The PDK used here is ASAP7 with modified .lib files: the timing, capacitance and power values were changed, while the .lef, .gds and wire RC files are unchanged. All results below are for the modified .lib, and differ from what the original PDK gives.

**config.mk**
```make
export PLATFORM = asap7
export DESIGN_NAME = trap_ctrl
export DESIGN_NICKNAME = d
export VERILOG_FILES = /design/src/rtl/trap_ctrl_pkg.sv /design/src/rtl/trap_ctrl.sv
export SDC_FILE = /design/constraint.sdc
export NUM_CORES = 1
export LEC_CHECK = 0
export BUFFER_PORTS_ARGS = -buffer_cell BUFx2_ASAP7_75t_R
export CORE_UTILIZATION = 51
export CORNER = TC
export CTS_BUF_LIST = BUFx2_ASAP7_75t_R
export DETAILED_ROUTE_END_ITERATION = 8
export PLACE_DENSITY = 0.81
export SLEW_MARGIN = 40
export SYNTH_ARGS = -nofsm -noshare
export SYNTH_HDL_FRONTEND = slang
export SYNTH_SLANG_ARGS = --single-unit
export TC_NLDM_LIB_FILES = /design/modified/asap7sc7p5t_AO_RVT_TT_nldm_211120.lib /design/modified/asap7sc7p5t_INVBUF_RVT_TT_nldm_220122.lib /design/modified/asap7sc7p5t_OA_RVT_TT_nldm_211120.lib /design/modified/asap7sc7p5t_SIMPLE_RVT_TT_nldm_211120.lib /design/modified/asap7sc7p5t_SEQ_RVT_TT_nldm_220123.lib
```
**constraint.sdc**
```tcl
# times in ps, capacitances in fF
create_clock -name clk_i -period 220 [get_ports clk_i]
set_clock_uncertainty 10 [all_clocks]
set_input_delay 11 -clock clk_i [delete_from_list [all_inputs] [get_ports clk_i]]
set_output_delay 11 -clock clk_i [all_outputs]
set_load 3 [all_outputs]
```
**src/rtl/trap_ctrl_pkg.sv**
```systemverilog
// trap_ctrl_pkg: CSR addresses, exception codes, trap FSM states and mepc alignment helper
package trap_ctrl_pkg;
  typedef logic [11:0] csr_addr_t;
  localparam csr_addr_t CSR_MSCRATCH = 12'h340;
  localparam csr_addr_t CSR_MEPC     = 12'h341;
  localparam csr_addr_t CSR_MCAUSE   = 12'h342;
  localparam csr_addr_t CSR_MTVAL    = 12'h343;
  localparam logic [31:0] MCAUSE_WARL = 32'h8000_001F;
  typedef enum logic [4:0] {
    INSTR_MISALIGNED = 5'd0,
    INSTR_ACCESS     = 5'd1,
    ILLEGAL_INSN     = 5'd2,
    BREAKPOINT       = 5'd3,
    LOAD_MISALIGNED  = 5'd4,
    LOAD_ACCESS      = 5'd5,
    STORE_MISALIGNED = 5'd6,
    STORE_ACCESS     = 5'd7,
    ECALL_M          = 5'd11
  } exc_cause_t;
  typedef enum logic [1:0] {
    IDLE  = 2'd0,
    FLUSH = 2'd1,
    JUMP  = 2'd2
  } trap_state_t;
  function automatic logic [31:0] align_pc(input logic [31:0] pc, input bit isa_c);
    return isa_c ? {pc[31:1], 1'b0} : {pc[31:2], 2'b00};
  endfunction
endpackage

```
**src/rtl/trap_ctrl.sv**
```systemverilog
// trap_ctrl: machine-mode trap sequencer owning mepc/mcause/mtval/mscratch; flushes and redirects fetch
module trap_ctrl
  import trap_ctrl_pkg::*;
#(
  parameter bit ISA_C = 1'b0
) (
  input  logic        clk_i,
  input  logic        rst_i,
  input  logic        exc_valid_i,
  input  logic [4:0]  exc_cause_i,
  input  logic [31:0] exc_pc_i,
  input  logic [31:0] exc_tval_i,
  input  logic        mret_i,
  input  logic [31:0] mtvec_i,
  input  logic [11:0] csr_addr_i,
  input  logic        csr_we_i,
  input  logic [31:0] csr_wdata_i,
  output logic [31:0] csr_rdata_o,
  output logic        csr_hit_o,
  output logic        flush_o,
  output logic        redirect_valid_o,
  output logic [31:0] redirect_pc_o,
  input  logic        redirect_ready_i,
  output logic        busy_o
);
  trap_state_t r_state;
  logic        r_flush, r_rv, r_busy;
  logic [31:0] r_tgt, r_mepc, r_mcause, r_mtval, r_mscratch;
  logic        w_take_exc, w_take_mret;
  logic        w_wr_mscratch, w_wr_mepc, w_wr_mcause, w_wr_mtval;
  always_comb begin
    w_take_exc    = (r_state == IDLE) && exc_valid_i;
    w_take_mret   = (r_state == IDLE) && !exc_valid_i && mret_i;
    w_wr_mscratch = csr_we_i && (csr_addr_i == CSR_MSCRATCH);
    w_wr_mepc     = csr_we_i && (csr_addr_i == CSR_MEPC);
    w_wr_mcause   = csr_we_i && (csr_addr_i == CSR_MCAUSE);
    w_wr_mtval    = csr_we_i && (csr_addr_i == CSR_MTVAL);
  end
  always_comb begin
    csr_hit_o   = (csr_addr_i == CSR_MSCRATCH) || (csr_addr_i == CSR_MEPC) ||
                  (csr_addr_i == CSR_MCAUSE) || (csr_addr_i == CSR_MTVAL);
    csr_rdata_o = (csr_addr_i == CSR_MSCRATCH) ? r_mscratch :
                  (csr_addr_i == CSR_MEPC)     ? r_mepc     :
                  (csr_addr_i == CSR_MCAUSE)   ? r_mcause   :
                  (csr_addr_i == CSR_MTVAL)    ? r_mtval    : '0;
  end
  always_ff @(posedge clk_i) begin
    if (rst_i) begin
      r_state <= IDLE;
      r_flush <= 1'b0;
      r_rv    <= 1'b0;
      r_busy  <= 1'b0;
      r_tgt   <= '0;
    end else begin
      case (r_state)
        IDLE: begin
          if (w_take_exc || w_take_mret) begin
            r_state <= FLUSH;
            r_flush <= 1'b1;
            r_busy  <= 1'b1;
            // exceptions ignore vectored mode; mret returns to the pre-write mepc
            r_tgt   <= w_take_exc ? (mtvec_i & 32'hFFFF_FFFC) : r_mepc;
          end
        end
        FLUSH: begin
          r_state <= JUMP;
          r_flush <= 1'b0;
          r_rv    <= 1'b1;
        end
        JUMP: begin
          if (redirect_ready_i) begin
            r_state <= IDLE;
            r_rv    <= 1'b0;
            r_busy  <= 1'b0;
          end
        end
        default: begin
          r_state <= IDLE;
          r_flush <= 1'b0;
          r_rv    <= 1'b0;
          r_busy  <= 1'b0;
        end
      endcase
    end
  end
  always_ff @(posedge clk_i) begin
    if (rst_i) begin
      r_mepc     <= '0;
      r_mcause   <= '0;
      r_mtval    <= '0;
      r_mscratch <= '0;
    end else begin
      r_mepc     <= w_take_exc  ? align_pc(exc_pc_i, ISA_C) :
                    w_wr_mepc   ? align_pc(csr_wdata_i, ISA_C) : r_mepc;
      r_mcause   <= w_take_exc  ? {27'b0, exc_cause_i} :
                    w_wr_mcause ? (csr_wdata_i & MCAUSE_WARL) : r_mcause;
      r_mtval    <= w_take_exc  ? exc_tval_i :
                    w_wr_mtval  ? csr_wdata_i : r_mtval;
      r_mscratch <= w_wr_mscratch ? csr_wdata_i : r_mscratch;
    end
  end
  assign flush_o          = r_flush;
  assign redirect_valid_o = r_rv;
  assign redirect_pc_o    = r_tgt;
  assign busy_o           = r_busy;
endmodule

```
**asap7_excerpts/config.mk**
```make
# Excerpt of asap7/config.mk
# The design's config.mk overrides what is set with ?=.
export DONT_USE_CELLS          = *x1p*_ASAP7* *xp*_ASAP7*
export DONT_USE_CELLS          += SDF* ICG*
export IO_PLACER_H             ?= M4
export IO_PLACER_V             ?= M5
export PLACE_DENSITY ?= 0.60
export MIN_ROUTING_LAYER       ?= M2
export MIN_CLK_ROUTING_LAYER   ?= M4
export MAX_ROUTING_LAYER       ?= M7
```
**asap7_excerpts/tech.lef**
```lef
# Excerpt of asap7/lef/asap7_tech_1x_201209.lef
LAYER M1
  TYPE ROUTING ;
  DIRECTION VERTICAL ;
  PITCH 0.036 ;
  WIDTH 0.018 ;
END M1
LAYER M2
  TYPE ROUTING ;
  DIRECTION HORIZONTAL ;
  WIDTH 0.018 ;
  PITCH 0.045 0.036 ;
END M2
LAYER M3
  TYPE ROUTING ;
  DIRECTION VERTICAL ;
  PITCH 0.036 ;
  WIDTH 0.018 ;
END M3
LAYER M4
  TYPE ROUTING ;
  DIRECTION HORIZONTAL ;
  PITCH 0.048 ;
  WIDTH 0.024 ;
END M4
LAYER M5
  TYPE ROUTING ;
  DIRECTION VERTICAL ;
  PITCH 0.048 ;
  WIDTH 0.024 ;
END M5
LAYER M6
  TYPE ROUTING ;
  DIRECTION HORIZONTAL ;
  PITCH 0.064 ;
  WIDTH 0.032 ;
END M6
LAYER M7
  TYPE ROUTING ;
  DIRECTION VERTICAL ;
  PITCH 0.064 ;
  WIDTH 0.032 ;
  TYPE ROUTING ;
  DIRECTION VERTICAL ;
END M7
# Excerpt of asap7/lef/asap7sc7p5t_28_R_1x_220121a.lef
SITE asap7sc7p5t
  CLASS CORE ;
  SIZE 0.054 BY 0.270 ;
END asap7sc7p5t
```
**asap7_excerpts/setRC.tcl**
```tcl
# Excerpt of asap7/setRC.tcl
# kohm/um and fF/um, for estimates until the routed wires are extracted.
set_layer_rc -layer M2 -resistance 4.62311E-02 -capacitance 1.84542E-01
set_layer_rc -layer M3 -resistance 3.63251E-02 -capacitance 1.53955E-01
set_layer_rc -layer M4 -resistance 2.03083E-02 -capacitance 1.89434E-01
set_layer_rc -layer M5 -resistance 1.93005E-02 -capacitance 1.71593E-01
set_layer_rc -layer M6 -resistance 1.18619E-02 -capacitance 1.76146E-01
set_layer_rc -layer M7 -resistance 1.25311E-02 -capacitance 1.47030E-01
set_wire_rc -signal -resistance 3.23151E-02 -capacitance 1.73323E-01
set_wire_rc -clock -resistance 5.13971E-02 -capacitance 1.44549E-01
```
**asap7_excerpts/modified/cells.lib**
```liberty
/* modified .lib: these are not the original PDK's values */
/* Excerpt of the modified library that the flow read. Cells: for some kinds of gate, the type with
   the most instances after synthesis of run 1. It also covers part of the worst setup path after
   layout of run 1. Delay tables are given for some arcs of that path, cut to the rows and columns
   near its slews and loads. Where several tables fit an arc's edges, the slowest sets its delay;
   tables that set no delay on this path are left out. Further tables are examples, with their first
   few index points only. Units and nominal conditions, the same in each file, are given once.
   Everything else is left out. */
/* /design/modified/asap7sc7p5t_AO_RVT_TT_nldm_211120.lib (modified) */
library (asap7sc7p5t_AO_RVT_TT_nldm_211120) {
  delay_model : table_lookup;
  capacitive_load_unit (1,ff);
  leakage_power_unit : "1pW";
  time_unit : "1ps";
  voltage_unit : "1V";
  nom_voltage : 0.7;
  lu_table_template (delay_template_7x7_x1) {
    variable_1 : input_net_transition;
    variable_2 : total_output_net_capacitance;
  }
  power_lut_template (power_template_7x7_x1) {
    variable_1 : input_transition_time;
    variable_2 : total_output_net_capacitance;
  }
  cell (AO21x1_ASAP7_75t_R) {
    area : 0.08748;
    leakage_power () {
      value : 98.2797;
    }
    pin (Y) {
      direction : output;
      function : "(A1 * A2) + (B)";
      internal_power () {
        related_pin : "B";
        when : "(!A1 * !A2)";
        rise_power (power_template_7x7_x1) {
          index_1 ("5, 10");
          index_2 ("0.72, 1.44, 2.88");
          values ( \
            "0.155651, 0.161894, 0.167005", \
            "0.149244, 0.155135, 0.160434" \
          );
        }
      }
    }
    pin (A1) {
      direction : input;
      capacitance : 0.528224;
    }
    pin (A2) {
      direction : input;
      capacitance : 0.541519;
    }
    pin (B) {
      direction : input;
      capacitance : 0.5422;
    }
  }
  cell (AO221x1_ASAP7_75t_R) {
    area : 0.1458;
    pin (Y) {
      direction : output;
      function : "(A1 * A2) + (B1 * B2) + (C)";
      timing () {
        related_pin : "B2";
        timing_sense : positive_unate;
        timing_type : combinational;
        when : "(A1 * !A2 * B1 * !C)";
        cell_fall (delay_template_7x7_x1) {
          index_1 ("10, 20, 40");
          index_2 ("0.72, 1.44, 2.88");
          values ( \
            "29.5892, 33.2927, 39.4235", \
            "32.5269, 36.2362, 42.3662", \
            "38.5746, 42.2962, 48.4173" \
          );
        }
      }
    }
    pin (A1) {
      direction : input;
      capacitance : 0.448314;
    }
    pin (A2) {
      direction : input;
      capacitance : 0.415726;
    }
    pin (B1) {
      direction : input;
      capacitance : 0.491944;
    }
    pin (B2) {
      direction : input;
      capacitance : 0.460706;
    }
    pin (C) {
      direction : input;
      capacitance : 0.457575;
    }
  }
  cell (AO32x1_ASAP7_75t_R) {
    area : 0.11664;
    pin (Y) {
      direction : output;
      function : "(A1 * A2 * A3) + (B1 * B2)";
      timing () {
        related_pin : "A2";
        timing_sense : positive_unate;
        timing_type : combinational;
        when : "(A1 * A3 * B1 * !B2)";
        cell_fall (delay_template_7x7_x1) {
          index_1 ("10, 20");
          index_2 ("0.72, 1.44");
          values ( \
            "30.143, 33.6528", \
            "32.8024, 36.3265" \
          );
        }
      }
    }
    pin (A1) {
      direction : input;
      capacitance : 0.477279;
    }
    pin (A2) {
      direction : input;
      capacitance : 0.396028;
    }
    pin (A3) {
      direction : input;
      capacitance : 0.442061;
    }
    pin (B1) {
      direction : input;
      capacitance : 0.420898;
    }
    pin (B2) {
      direction : input;
      capacitance : 0.381076;
    }
  }
}
/* /design/modified/asap7sc7p5t_INVBUF_RVT_TT_nldm_220122.lib (modified) */
library (asap7sc7p5t_INVBUF_RVT_TT_nldm_211120) {
  lu_table_template (delay_template_7x7_x1) {
    variable_1 : input_net_transition;
    variable_2 : total_output_net_capacitance;
  }
  cell (BUFx2_ASAP7_75t_R) {
    area : 0.0729;
    leakage_power () {
      value : 229.196;
    }
    pin (Y) {
      direction : output;
      function : "A";
    }
    pin (A) {
      direction : input;
      capacitance : 0.45948;
    }
  }
  cell (BUFx3_ASAP7_75t_R) {
    area : 0.08748;
    pin (Y) {
      direction : output;
      function : "A";
      timing () {
        related_pin : "A";
        timing_sense : positive_unate;
        timing_type : combinational;
        cell_fall (delay_template_7x7_x1) {
          index_1 ("10, 20");
          index_2 ("2.88, 5.76");
          values ( \
            "20.7721, 24.5668", \
            "24.4788, 28.2525" \
          );
        }
      }
    }
    pin (A) {
      direction : input;
      capacitance : 0.541447;
    }
  }
  cell (INVx1_ASAP7_75t_R) {
    area : 0.04374;
    leakage_power () {
      value : 84.9236;
    }
    pin (Y) {
      direction : output;
      function : "!A";
      timing () {
        related_pin : "A";
        timing_sense : negative_unate;
        timing_type : combinational;
        cell_fall (delay_template_7x7_x1) {
          index_1 ("20, 40, 80");
          index_2 ("0.72, 1.44, 2.88");
          values ( \
            "12.1273, 16.0492, 22.082", \
            "15.9228, 21.3871, 29.4998", \
            "20.829, 28.4615, 39.8359" \
          );
        }
      }
    }
    pin (A) {
      direction : input;
      capacitance : 0.409152;
    }
  }
}
/* /design/modified/asap7sc7p5t_OA_RVT_TT_nldm_211120.lib (modified) */
library (asap7sc7p5t_OA_RVT_TT_nldm_211120) {
  lu_table_template (delay_template_7x7_x1) {
    variable_1 : input_net_transition;
    variable_2 : total_output_net_capacitance;
  }
  power_lut_template (power_template_7x7_x1) {
    variable_1 : input_transition_time;
    variable_2 : total_output_net_capacitance;
  }
  cell (OA211x2_ASAP7_75t_R) {
    area : 0.11664;
    leakage_power () {
      value : 234.5;
    }
    pin (Y) {
      direction : output;
      function : "(A1 * B * C) + (A2 * B * C)";
      timing () {
        related_pin : "A1";
        timing_sense : positive_unate;
        timing_type : combinational;
        cell_rise (delay_template_7x7_x1) {
          index_1 ("5, 10, 20");
          index_2 ("1.44, 2.88, 5.76");
          values ( \
            "20.3184, 23.5519, 28.9507", \
            "21.4066, 24.6443, 30.0366", \
            "23.7971, 27.023, 32.3995" \
          );
        }
      }
      internal_power () {
        related_pin : "C";
        when : "(!A1 * A2 * B)";
        rise_power (power_template_7x7_x1) {
          index_1 ("5, 10, 20");
          index_2 ("1.44, 2.88, 5.76");
          values ( \
            "0.237186, 0.244977, 0.254931", \
            "0.234702, 0.242668, 0.253306", \
            "0.232933, 0.240288, 0.250286" \
          );
        }
      }
    }
    pin (A1) {
      direction : input;
      capacitance : 0.395355;
    }
    pin (A2) {
      direction : input;
      capacitance : 0.418695;
    }
    pin (B) {
      direction : input;
      capacitance : 0.318988;
    }
    pin (C) {
      direction : input;
      capacitance : 0.327608;
    }
  }
}
/* /design/modified/asap7sc7p5t_SIMPLE_RVT_TT_nldm_211120.lib (modified) */
library (asap7sc7p5t_SIMPLE_RVT_TT_nldm_211120) {
  lu_table_template (delay_template_7x7_x1) {
    variable_1 : input_net_transition;
    variable_2 : total_output_net_capacitance;
  }
  cell (AND2x2_ASAP7_75t_R) {
    area : 0.08748;
    leakage_power () {
      value : 145.292;
    }
    pin (Y) {
      direction : output;
      function : "(A * B)";
      timing () {
        related_pin : "A";
        timing_sense : positive_unate;
        timing_type : combinational;
        cell_rise (delay_template_7x7_x1) {
          index_1 ("5, 10");
          index_2 ("1.44, 2.88, 5.76");
          values ( \
            "19.6216, 23.2398, 29.5261", \
            "20.8447, 24.452, 30.7625" \
          );
        }
      }
    }
    pin (A) {
      direction : input;
      capacitance : 0.323828;
    }
    pin (B) {
      direction : input;
      capacitance : 0.352636;
    }
  }
  cell (NAND2x1_ASAP7_75t_R) {
    area : 0.08748;
    leakage_power () {
      value : 155.1;
    }
    pin (Y) {
      direction : output;
      function : "(!A) + (!B)";
      timing () {
        related_pin : "A";
        timing_sense : negative_unate;
        timing_type : combinational;
        cell_rise (delay_template_7x7_x1) {
          index_1 ("5, 10, 20");
          index_2 ("0.72, 1.44");
          values ( \
            "8.30168, 10.673", \
            "9.674, 12.1232", \
            "12.6006, 15.0036" \
          );
        }
      }
    }
    pin (A) {
      direction : input;
      capacitance : 0.891165;
    }
    pin (B) {
      direction : input;
      capacitance : 0.891298;
    }
  }
  cell (NOR2x1_ASAP7_75t_R) {
    area : 0.08748;
    leakage_power () {
      value : 124.735;
    }
    pin (Y) {
      direction : output;
      function : "(!A * !B)";
      timing () {
        related_pin : "A";
        timing_sense : negative_unate;
        timing_type : combinational;
        cell_rise (delay_template_7x7_x1) {
          index_1 ("5, 10, 20");
          index_2 ("0.72, 1.44");
          values ( \
            "9.8759, 12.8614", \
            "11.4759, 14.4849", \
            "14.0162, 17.3645" \
          );
        }
      }
    }
    pin (A) {
      direction : input;
      capacitance : 0.781061;
    }
    pin (B) {
      direction : input;
      capacitance : 0.7934;
    }
  }
  cell (OR4x1_ASAP7_75t_R) {
    area : 0.10206;
    leakage_power () {
      value : 88.8269;
    }
    pin (Y) {
      direction : output;
      function : "(A) + (B) + (C) + (D)";
      timing () {
        related_pin : "A";
        timing_sense : positive_unate;
        timing_type : combinational;
        cell_rise (delay_template_7x7_x1) {
          index_1 ("5, 10");
          index_2 ("0.72, 1.44");
          values ( \
            "12.2818, 15.0716", \
            "13.8242, 16.6008" \
          );
        }
      }
    }
    pin (A) {
      direction : input;
      capacitance : 0.494825;
    }
    pin (B) {
      direction : input;
      capacitance : 0.45804;
    }
    pin (C) {
      direction : input;
      capacitance : 0.454655;
    }
    pin (D) {
      direction : input;
      capacitance : 0.470803;
    }
  }
  cell (TIELOx1_ASAP7_75t_R) {
    area : 0.04374;
    leakage_power () {
      value : 1.97015;
    }
    pin (L) {
      direction : output;
      function : "0";
    }
  }
}
/* /design/modified/asap7sc7p5t_SEQ_RVT_TT_nldm_220123.lib (modified) */
library (asap7sc7p5t_SEQ_RVT_TT_nldm_220123) {
  lu_table_template (delay_template_7x7) {
    variable_1 : input_net_transition;
    variable_2 : total_output_net_capacitance;
  }
  power_lut_template (passive_power_template_7x1) {
    variable_1 : input_transition_time;
  }
  cell (DFFHQNx1_ASAP7_75t_R) {
    area : 0.2916;
    leakage_power () {
      value : 280.279;
    }
    pin (QN) {
      direction : output;
      function : "IQN";
      timing () {
        related_pin : "CLK";
        timing_sense : non_unate;
        timing_type : rising_edge;
        cell_rise (delay_template_7x7) {
          index_1 ("20, 40");
          index_2 ("0.72, 1.44, 2.88, 5.76");
          values ( \
            "47.2013, 51.642, 58.8648, 70.9741", \
            "52.1161, 56.5587, 63.7867, 75.8921" \
          );
        }
      }
    }
    pin (CLK) {
      direction : input;
      capacitance : 0.427262;
      internal_power () {
        when : "(!D * !QN)";
        fall_power (passive_power_template_7x1) {
          index_1 ("5, 10");
          values ( \
            "0.568099, 0.564701" \
          );
        }
      }
    }
    pin (D) {
      direction : input;
      capacitance : 0.50294;
    }
    ff (IQN,IQNN) {
      clocked_on : "CLK";
      next_state : "!D";
    }
  }
}
```
(results with the modified .lib)
=== The excerpt's cells in the synthesized netlist of run 1 ===
{| class="wikitable"
|+ Cells by type
! cell !! count !! area (um2)
|-
| INVx1 || 151 || 6.605
|-
| DFFHQNx1 || 135 || 39.366
|-
| AO21x1 || 133 || 11.635
|-
| NAND2x1 || 79 || 6.911
|-
| OA211x2 || 76 || 8.865
|-
| BUFx2 || 76 || 5.540
|-
| NOR2x1 || 75 || 6.561
|-
| BUFx3 || 43 || 3.762
|-
| AND2x2 || 40 || 3.499
|-
| AO221x1 || 4 || 0.583
|-
| AO32x1 || 4 || 0.467
|-
| OR4x1 || 1 || 0.102
|-
| TIELOx1 || 1 || 0.044
|-
| other types (17) || 155 || 24.932
|-
| all cells || 973 || 118.871
|}

=== Slew, load and delay along the final worst setup path of run 1 ===
Loads are pin plus wire capacitance. Wire resistance can move a delay away from a plain table lookup.

* Path type: register -> output
* Clock arrival at the launching flip-flop: 82.9 ps

{| class="wikitable"
|+ Arcs
! cell !! arc !! edge in and out !! input wire delay (ps) !! slew at the input (ps) !! fanout !! load (fF) !! arc delay (ps) !! arrival at the output (ps)
|-
| DFFHQNx1 || CLK->QN || rise->rise || 0.0 || 38.2 || 2 || 2.05 || 59.1 || 142.0
|-
| INVx1 || A->Y || rise->fall || 0.2 || 27.7 || 1 || 0.91 || 14.7 || 156.9
|-
| AO221x1 || B2->Y || fall->fall || 0.1 || 15.7 || 1 || 1.22 || 33.8 || 190.8
|-
| AO32x1 || A2->Y || fall->fall || 0.2 || 16.1 || 1 || 0.92 || 32.7 || 223.7
|-
| BUFx3 || A->Y || fall->fall || 0.1 || 13.5 || 1 || 3.18 || 22.4 || 246.2
|}

* Data arrival time: 246.5 ps
* Data required time: 199.0 ps
* Setup slack: -47.5 ps

(results with the modified .lib)
==> qor.yml, run 1 <==
grt:
  use_m4_pct: 4.92
  gr-max-usage-layer: "M3"
  grt_util_all_layers_pct: 15.4
  grt_first_pass_wirelength_um: 5820
  grt_max_degree: 47
  grt_use_m3_pct: 33.4
  grtUsagem2_pct: 31.0
  grt_pass1_vias: 11300
  overflow: 0
drt:
  drt_iter0_drc: 312
  drt.antenna.violating_nets: 0
  viasPerCell: 7.37
  wl_m4_um: 691
  drt_wl_total_um: 4790
  first_pass_iters: 4
  num_vias: 13600
  drc: 0
  wire_per_inst_um: 2.60
  wl_m2_um: 1270
  routed-wl-m3_um: 2490
sta:
  slew-limit-headroom_pct: 54.1
  fin_crit_sh_pct: 122
  final_max_slew_viol_count: 0
  fin_hold_ws_ps: 7.79
  fin_crit_ps: 267
  hold_viol_final: 0
  setup_viol: 130
  worstMarginPinSlew_ps: 147
  grt_setup_unrepaired: "yes"
  fmax_ghz: 3.74
  layout_setup_ws_ps: -47.5
layout:
  multiInputGateArea_um2: 61.5
  antenna_cells: 0
  syn2layout_area_growth_pct: 58.9
  stdcell_area_um2: 189
  ff_latch_area_um2: 39.4
  drive_gt1_share_pct: 65.8
  fin_cells: 1845
  finalNetCount: 1873
  fillCellCount: 705
logic_synthesis:
  async_flop_share_pct: 0
  netlist_top_cells_area: "DFFHQNx1, AO21x1, OA211x2"
  synth_common_cells: "INVx1, DFFHQNx1, AO21x1"
  synth_cell_types: 30
  synth-seq-cells: 135
  yosysSeqAreaShare_pct: 33.1
  netlist_area_um2: 119
  yosys.area.top_type: "DFFHQNx1"
  synth_top_area_share_pct: 33.1
  post-synth-top-count-cell: "INVx1"
  avgSynthCellArea_um2: 0.122
  ys.flop_type: "DFFHQNx1"
  yosysWarningCount: 1
  synthCells: 973
placed_design:
  dp_hpwl_um: 2210
  port_buffers: 212
  place_area_um2: 132
  gp_congestion: 0.567
  dp_cells: 1222
critical_path:
  cp-start-kind: "register"
  worstPathRequired_ps: 199
  cp-end-kind: "output port"
  cp_max_fo: 2
  path_class: "reg2out"
  arrival_ps: 246
cts:
  cts_buffer_depth: 2
  ctsHtreeMaxLevel: 4
  cts_sinks: 135
  numCtsBuffers: 17
  clk_latency_ps: 81
  cts_tree: "done"
  clockRootBuffer: "BUFx2"
  path_clk_slew_ps: 38
pwr:
  peakVddDrop_mv: 4.82
  p_per_area_nw_per_um2: 11000
  total_leakage_power_nw: 283
floorplanning:
  die_h_um: 17.3
  core_area_um2: 230
  rows: 56
  die_x_um: 17.3
  dieArea_um2: 298
  start_util_pct: 51.6
  ios: 219
status:
  outcome: "complete, but fails checks"
  violations: "setup timing"
run:
  drv_cap: 0
hold_path:
  hold_path_class: "in2reg"
-- state kept, by name, summed over array words and instances, names as in the netlist --
register / cells
flush_o: 1
r_state: 2
r_mcause: 6
redirect_valid_o: 1
r_mtval: 32
r_mepc: 30
busy_o: 1
redirect_pc_o: 30
r_mscratch: 32
-- worst paths after layout --
path / start / endpoint / slack [ps] / cells past startpoint
min: csr_wdata_i[2] / r_mcause[2] / 8 / 6
min reg2reg: redirect_pc_o[30] / redirect_pc_o[30] / 49 / 2
max reg2reg: r_state[0] / r_mtval[11] / -34 / 8
max: r_mcause[31] / csr_rdata_o[31] / -47 / 4
-- power by group --
| group | total, mW | internal, mW | switching [mW] |
|---|---|---|---|
| registers | 0.823 | 0.790 | 0.0338 |
| clock network | 0.377 | 0.110 | 0.268 |
| logic | 0.870 | 0.545 | 0.325 |
| total | 2.07 | 1.44 | 0.627 |
-- cells by family (layout without fill, tap and decap cells) --
kind of cell           count (synthesis)  after routing  share of synthesized area (%)
AND/OR/NAND/NOR                      213            214                           16.1
AO/OA/AOI/OAI                        316            316                           32.7
other                                  1              2                         0.0368
buffers and inverters                308           1066                           18.0
flip-flops                           135            135                           33.1
-- placed cells by master (no fill, tap or decap), drive strengths merged, types with 20 or more instances in the layout --
cell	count
OA222	30
BUF	902
AND2	41
NOR2	76
AO21	133
AOI221	32
OA211	76
NAND2	79
INV	164
AO222	20
DFFHQN	135
-- through the flow --
stage / util (%) / power, mW / worst slack [ps] / setup TNS [ps]
after global routing: 82.0 / 2.10 / -58.1 / -3381
after detailed placement: 57.1 / 1.39 / -12.9 / -634
after global placement: 57.1 / 1.39 / -10.9 / -410
final: 82.0 / 2.07 / -47.5 / -2850
after CTS: 72.5 / 1.88 / -39.8 / -2229
after floorplan: - / 1.33 / -12.5 / -607
-- per-layer routing --
metal | share of wire, % | up-vias
M7 | 0.10 | -
M6 | 0 | 2
M3 | 52 | 1580
M2 | 26 | 6909
M1 | - | 4764
M5 | 7.0 | 2
M4 | 14 | 334
-- critical path, stage by stage, from the launching register on --
cell      delay, ps
DFFHQNx1         59
INVx1            15
AO221x1          34
AO32x1           33
BUFx3            22
-- final cells by class --
| cell class | instances | area share, % |
|---|---|---|
| Inverter | 151 | 3.67 |
| Multi-Input combinational cell | 530 | 32.6 |
| Clock buffer | 17 | 0.656 |
| Tie cell | 2 | 0.0463 |
| Sequential cell | 135 | 20.8 |
| Timing Repair Buffer | 885 | 40.0 |
| Tap cell | 112 | 1.73 |
| Clock inverter | 13 | 0.540 |
-- repair_timing --
| item | CTS | global route |
|---|---|---|
| endpoints found under the hold margin | 135 | 101 |
| endpoints found under the setup margin | 116 | 130 |
| setup buffers | 75 | 31 |
| hold buffers | 269 | 204 |
| pin swaps | 95 | 29 |
| gates cloned | 12 | 3 |
| resized for setup | 150 | 82 |
(Power assumes the default switching activity.)
==> inputs of run 2 (changes only) <==
--- a/config.mk
+++ b/config.mk
@@ -10,7 +10,7 @@
 export CORNER = TC
 export CTS_BUF_LIST = BUFx2_ASAP7_75t_R
 export DETAILED_ROUTE_END_ITERATION = 8
-export PLACE_DENSITY = 0.81
+export PLACE_DENSITY = 0.88
 export SLEW_MARGIN = 40
 export SYNTH_ARGS = -nofsm -noshare
 export SYNTH_HDL_FRONTEND = slang
(results with the modified .lib)
==> run 2 against run 1 <==
Net effect:
- the flow still finishes with violations (setup timing)
- non-clock buffer count grew 8
- cell count grew 0.49%
- maximum frequency grew 1.1%
- total power shrank 1.6%
- sequential share of layout area grew 0.29 points
- final area shrank 1.4%
- combinational power shrank 3.2%
- critical path depth is the same
- critical path type unchanged
- highest routed layer unchanged
==> qor.yml, run 2 (same netlist as run 1, synthesis figures left out) <==
grt:
  grt_pass1_vias: 11700  # +3.8%
  overflow: 0  # unchanged
  grt_first_pass_wirelength_um: 6100  # +4.9%
  grt_util_all_layers_pct: 16.2  # +0.76 points
  grt_max_degree: 47  # unchanged
critical_path:
  regToRegSetupSlack_ps: -32  # +3 ps
  worst-path-buf-inv: 2  # unchanged
  reg2reg_to: "redirect_pc_o[4]"
  path_class: "reg2out"
  cp_max_fo: 2  # unchanged
  path_cells: "INVx1 > AO221x1 > AO32x1 > BUFx3"
  cp.depth: 4  # unchanged
  cp_top_family: "compound AO/OA/AOI/OAI gates"
  endpoint: "csr_rdata_o[31]"
  cp-startpoint: "r_mtval[31]"
  r2r_cells: 7  # -1
  reg2reg_from: "r_state[0]"
  arrival_ps: 244  # -3 ps
  worstPathRequired_ps: 199  # about the same
  slowest_stage: "DFFHQNx1"
  cp-end-kind: "output port"
  cp-start-kind: "register"
  slowest_delay_ps: 57  # -2 ps
layout:
  final_cell_mix: "BUFx2, BUFx3, INVx1"
  syn2layout_area_growth_pct: 56.7
  layout_commonest_cell: "BUFx2"
  fillCellCount: 735  # +4.3%
  antenna_cells: 0  # unchanged
  stdcell_area_um2: 186  # -1.4%
  drive_gt1_share_pct: 64.5  # -1.4 points
  finalNetCount: 1880  # +0.37%
  reg_top3: "r_mscratch x32, r_mtval x32"
drt:
  num_vias: 13800  # +1.7%
  drt_iter0_drc: 371  # +19%
  viasPerCell: 7.45  # +1.2%
  wire_per_inst_um: 2.63  # +1.3%
  first_pass_iters: 4  # unchanged
  wl_m4_um: 733  # +6.1%
  top_layer_used: "M7"
  routed-wl-m3_um: 2520  # +1.2%
  drt_wl_total_um: 4870  # +1.8%
  drc: 0  # unchanged
  wl_m2_um: 1260  # -0.95%
  drt.antenna.violating_nets: 0  # unchanged
pwr:
  combPwrFrac_pct: 41.3  # -0.7 points
  clockPowerShare_pct: 18.3  # about the same
  p_seq_share_pct: 40.4  # +0.6 points
  total_leakage_power_nw: 280  # -1.2%
  p_sw_share_pct: 30.2  # -0.056 points
  internal_power_mw: 1.42  # -1.5%
  peakVddDrop_mv: 5.04  # +4.6%
  p_sw_mw: 0.615  # -1.8%
  p_per_area_nw_per_um2: 10900  # -0.21%
  total_power_mw: 2.04  # -1.6%
status:
  violations: "setup timing"
  outcome: "complete, but fails checks"
sta:
  fin_crit_ps: 265  # -2.95 ps
  final_max_slew_viol_count: 0  # unchanged
  grt_setup_unrepaired: "yes"
  slew-limit-headroom_pct: 69.1  # +15 points
  fmax_ghz: 3.78  # +1.1%
  layout_setup_ws_ps: -44.5  # +2.95 ps
  hold_viol_final: 0  # unchanged
  setup_viol: 130  # unchanged
  fin_crit_sh_pct: 120  # -1.3 points
  worstMarginPinSlew_ps: 98.9  # -47.8 ps
placed_design:
  gp_congestion: 0.568  # +0.19%
  dp_hpwl_um: 2160  # -2.3%
  port_buffers: 212  # unchanged
  place_area_um2: 131  # about the same
cts:
  clockRootBuffer: "BUFx2"
  cts_buffer_depth: 2  # unchanged
  path_clk_slew_ps: 36  # -2 ps
  cts_sinks: 135  # unchanged
  clk_latency_ps: 82  # about the same
  cts_tree: "done"
  numCtsBuffers: 17  # unchanged
  ctsHtreeMaxLevel: 4  # unchanged
floorplanning:
  die_x_um: 17.3  # unchanged
  core_area_um2: 230  # unchanged
  rows: 56  # unchanged
  die_h_um: 17.3  # unchanged
  dieArea_um2: 298  # unchanged
  ios: 219  # unchanged
  start_util_pct: 51.6  # unchanged
run:
  drv_cap: 0  # unchanged
hold_path:
  hold_path_class: "in2reg"
==> run 2: cell types whose count changed in the layout (fill, tap and decap cells not counted), moves of 3 or more <==
| cell | before | now |
|---|---|---|
| INVx1 | 133 | 141 |
| AND2x2 | 11 | 40 |
| BUFx6f | 75 | 72 |
| INVx2 | 21 | 16 |
| AND2x4 | 30 | 1 |
| NAND2x2 | 21 | 2 |
| BUFx2 | 670 | 667 |
| BUFx4 | 0 | 3 |
| NAND2x1 | 58 | 77 |
| BUFx3 | 137 | 147 |
==> run 2: through the flow <==
| step | std cells | setup slack, ps | hold slack (ps) | utilization, % | setup TNS [ps] |
|---|---|---|---|---|---|
| 4_1_cts | 1628 | -40.1 | -40.9 | 73.3 | -1973 |
| 3_3_place_gp | 1216 | -5.38 | 30.9 | 57.1 | -77.6 |
| 2_1_floorplan | 974 | -12.5 | 14.2 | - | -607 |
| 3_5_place_dp | 1216 | -7.08 | 32.0 | 57.1 | -172 |
| 6_report | 1854 | -44.5 | 4.59 | 80.9 | -2910 |
| 5_1_grt | 1854 | -49.8 | 0.894 | 80.9 | -3405 |
==> run 2: layout make-up <==
cell class	count	area, um2	share of cell area [%]
Tap cell	112	3.27	1.75
Timing Repair Buffer	893	76.0	40.8
Clock inverter	15	1.05	0.564
Clock buffer	17	1.24	0.665
Tie cell	2	0.0875	0.0470
Sequential cell	135	39.4	21.1
Inverter	151	6.82	3.66
Multi-Input combinational cell	529	58.5	31.4
==> run 2: tightest hold or removal path: cells and delay by family <==
family	cells	cell delay (ps)
buf+inv	5	77
compound gates	1	18
simple gates	1	8
==> run 2: how the worst min path moves through the flow <==
stage / startpoint / to / slack, ps / cells past startpoint
5_1_grt: exc_pc_i[31] / r_mepc[31] / 0.9 / 6
3_5_place_dp: redirect_ready_i / redirect_valid_o / 32 / 3
6_report: mtvec_i[24] / redirect_pc_o[24] / 5 / 7
4_1_cts: exc_pc_i[15] / r_mepc[15] / -41 / 3
3_3_place_gp: redirect_ready_i / redirect_valid_o / 31 / 3
2_1_floorplan: redirect_ready_i / redirect_valid_o / 14 / 2
==> run 2: power by group through the flow <==
| stage | clock network, mW | registers (mW) | logic, mW |
|---|---|---|---|
| finish | 0.374 | 0.823 | 0.842 |
| global route | 0.382 | 0.825 | 0.856 |
| CTS | 0.354 | 0.817 | 0.721 |
| detailed placement | 0 | 0.858 | 0.529 |
| global placement | 0 | 0.857 | 0.524 |
| floorplan | 0 | 0.852 | 0.481 |
==> run 2: timing repair <==
action | CTS | global route
setup buffers | 88 | 26
gates cloned | 20 | 3
resized for setup | 133 | 32
endpoints found under the hold margin | 135 | 100
pin swaps | 36 | 32
endpoints found under the setup margin | 81 | 131
hold buffers | 272 | 198
==> run 2: metal layers <==
metal / up-vias / track usage, %
M1: 4778 / -
M2: 6994 / 32.6
M3: 1651 / 34.8
M4: 392 / 4.78
M5: 4 / 6.44
M6: 2 / 0
M7: - / 0
==> inputs of run 3 (changes only) <==
--- a/config.mk
+++ b/config.mk
@@ -6,6 +6,7 @@
 export NUM_CORES = 1
 export LEC_CHECK = 0
 export BUFFER_PORTS_ARGS = -buffer_cell BUFx2_ASAP7_75t_R
+export CORE_MARGIN = 2
 export CORE_UTILIZATION = 51
 export CORNER = TC
 export CTS_BUF_LIST = BUFx2_ASAP7_75t_R
(results with the modified .lib)
==> run 3 against run 2 <==
Net effect:
- the flow still finishes with violations (setup timing)
- clock power grew 5.9%
- die area grew 25%
- via count shrank 2.4%
- cell count shrank 1.8%
- critical path type unchanged
- maximum frequency shrank 0.45%
==> qor.yml, run 3 (same netlist as run 1, synthesis figures left out) <==
status:
  outcome: "complete, but fails checks"
  violations: "setup timing"
sta:
  hold_viol_final: 0  # unchanged
  final_max_slew_viol_count: 0  # unchanged
  slew-limit-headroom_pct: 45.6  # -24 points
  worstMarginPinSlew_ps: 174  # +75.3 ps
  fmax_ghz: 3.76  # -0.45%
  grt_setup_unrepaired: "yes"
  layout_setup_ws_ps: -45.7  # -1.19 ps
  fin_crit_sh_pct: 121  # +0.54 points
  fin_hold_ws_ps: 5.57  # +0.978 ps
  fin_crit_ps: 266  # +1.19 ps
  fin_setup_tns_ps: -3294  # -384 ps
  setup_viol: 132  # +1.5%
critical_path:
  cp-startpoint: "r_mcause[4]"
  path_cells: "INVx1 > AO221x1 > AO32x1 > BUFx3"
  path_class: "reg2out"
  slowest_stage: "DFFHQNx1"
  cp_max_fo: 2  # unchanged
  cp-end-kind: "output port"
  worstPathRequired_ps: 199  # about the same
  slowest_delay_ps: 57  # about the same
  cp-start-kind: "register"
  reg2reg_from: "r_state[0]"
  arrival_ps: 245  # about the same
drt:
  drt.antenna.violating_nets: 0  # unchanged
  drt_wl_total_um: 4950  # +1.6%
  drc: 0  # unchanged
  wire_per_inst_um: 2.72  # +3.5%
  first_pass_iters: 4  # unchanged
  viasPerCell: 7.41  # -0.58%
  num_vias: 13500  # -2.4%
  drt_iter0_drc: 307  # -17%
layout:
  layout_commonest_cell: "BUFx2"
  antenna_cells: 0  # unchanged
  syn2layout_area_growth_pct: 54.8
  drive_gt1_share_pct: 63.7  # -0.72 points
  reg_top3: "r_mscratch x32, r_mtval x32"
  fin_cells: 1820  # -1.8%
  final_cell_mix: "BUFx2, INVx1, DFFHQNx1"
  finalNetCount: 1848  # -1.7%
cts:
  cts_tree: "done"
  ctsHtreeMaxLevel: 4  # unchanged
  clockRootBuffer: "BUFx2"
  cts_sinks: 135  # unchanged
  numCtsBuffers: 17  # unchanged
  cts_buffer_depth: 2  # unchanged
  path_clk_slew_ps: 38  # +2 ps
  clk_latency_ps: 84  # +2 ps
hold_path:
  worstHoldStart: "csr_addr_i[0]"
  hold_path_class: "in2reg"
grt:
  grt_first_pass_wirelength_um: 5930  # -2.9%
  grt_util_all_layers_pct: 12.6  # -3.6 points
  grt_pass1_vias: 11000  # -6.3%
  grt_max_degree: 66  # +40%
  overflow: 0  # unchanged
run:
  drv_cap: 0  # unchanged
placed_design:
  gp_congestion: 0.573  # +0.83%
  dp_cells: 1200  # -1.3%
  port_buffers: 212  # unchanged
  dp_hpwl_um: 2360  # +9.3%
floorplanning:
  die_h_um: 19.3  # +12%
  ios: 219  # unchanged
  die_x_um: 19.3  # +12%
  start_util_pct: 52.8  # +1.1 points
  rows: 55  # -1.8%
  core_area_um2: 225  # -2.1%
  dieArea_um2: 371  # +25%
pwr:
  p_per_area_nw_per_um2: 11100  # +1.3%
  total_leakage_power_nw: 269  # -3.9%
  total_power_mw: 2.04  # +0.13%
  peakVddDrop_mv: 5.40  # +7.1%
run 3: changes by cell type in the layout (fill, tap and decap cells not counted), moves of 3 or more:
cell,before,now
BUFx12f,17,12
AND2x2,40,30
INVx2,16,13
CKINVDCx5p33,0,4
BUFx3,147,119
AND2x4,1,11
BUFx4f,4,1
BUFx6f,72,75
run 3: through the flow:
stage | worst slack (ps) | util, % | area, um2
after floorplan | -12.5 | - | 119
after global placement | -9.99 | 57.6 | 130
after detailed placement | -13.8 | 57.6 | 130
after CTS | -37.9 | 72.7 | 164
after global routing | -54.8 | 81.7 | 184
final | -45.7 | 81.7 | 184
run 3: cell type report:
type | instances | area (um2)
Clock buffer | 17 | 1.24
Clock inverter | 15 | 2.10
Fill cell | 698 | 41.3
Inverter | 151 | 6.81
Multi-Input combinational cell | 529 | 58.9
Sequential cell | 135 | 39.4
Tap cell | 110 | 3.21
Tie cell | 2 | 0.0875
Timing Repair Buffer | 861 | 72.3
run 3: path summary, 6_finish.rpt:
check	endpoint	slack [ps]	cells after the start
max	csr_rdata_o[4]	-46	4
min	r_mepc[31]	6	5
max reg2reg	redirect_pc_o[22]	-42	8
min reg2reg	redirect_pc_o[10]	49	2
run 3: timing repair:
action,CTS,global route
endpoints found under the hold margin,134,100
hold buffers,263,210
resized for setup,129,51
setup buffers,69,36
setup endpoints to repair,92,132
pin swaps,44,45
cloned,9,5
run 3: worst max-delay path, delay by kind of cell, from the launching register on:
family                 cells  cell delay, ps
buffers and inverters      2              38
DFF                        1              57
AOI/OAI and AO/OA          2              66
run 3: where the power goes:
part / internal [mW] / total (mW) / switching, mW
combinational: 0.514 / 0.820 / 0.306
sequential: 0.789 / 0.824 / 0.0349
clock: 0.121 / 0.396 / 0.275
total: 1.42 / 2.04 / 0.616
run 3: per-layer routing:
layer,GRT usage [%],up-vias,wire [um]
M5,4.25,14,395
M3,27.6,1572,2520
M6,0,4,6
M7,0,-,8
M2,25.0,6825,1290
M1,-,4714,-
M4,4.13,360,736
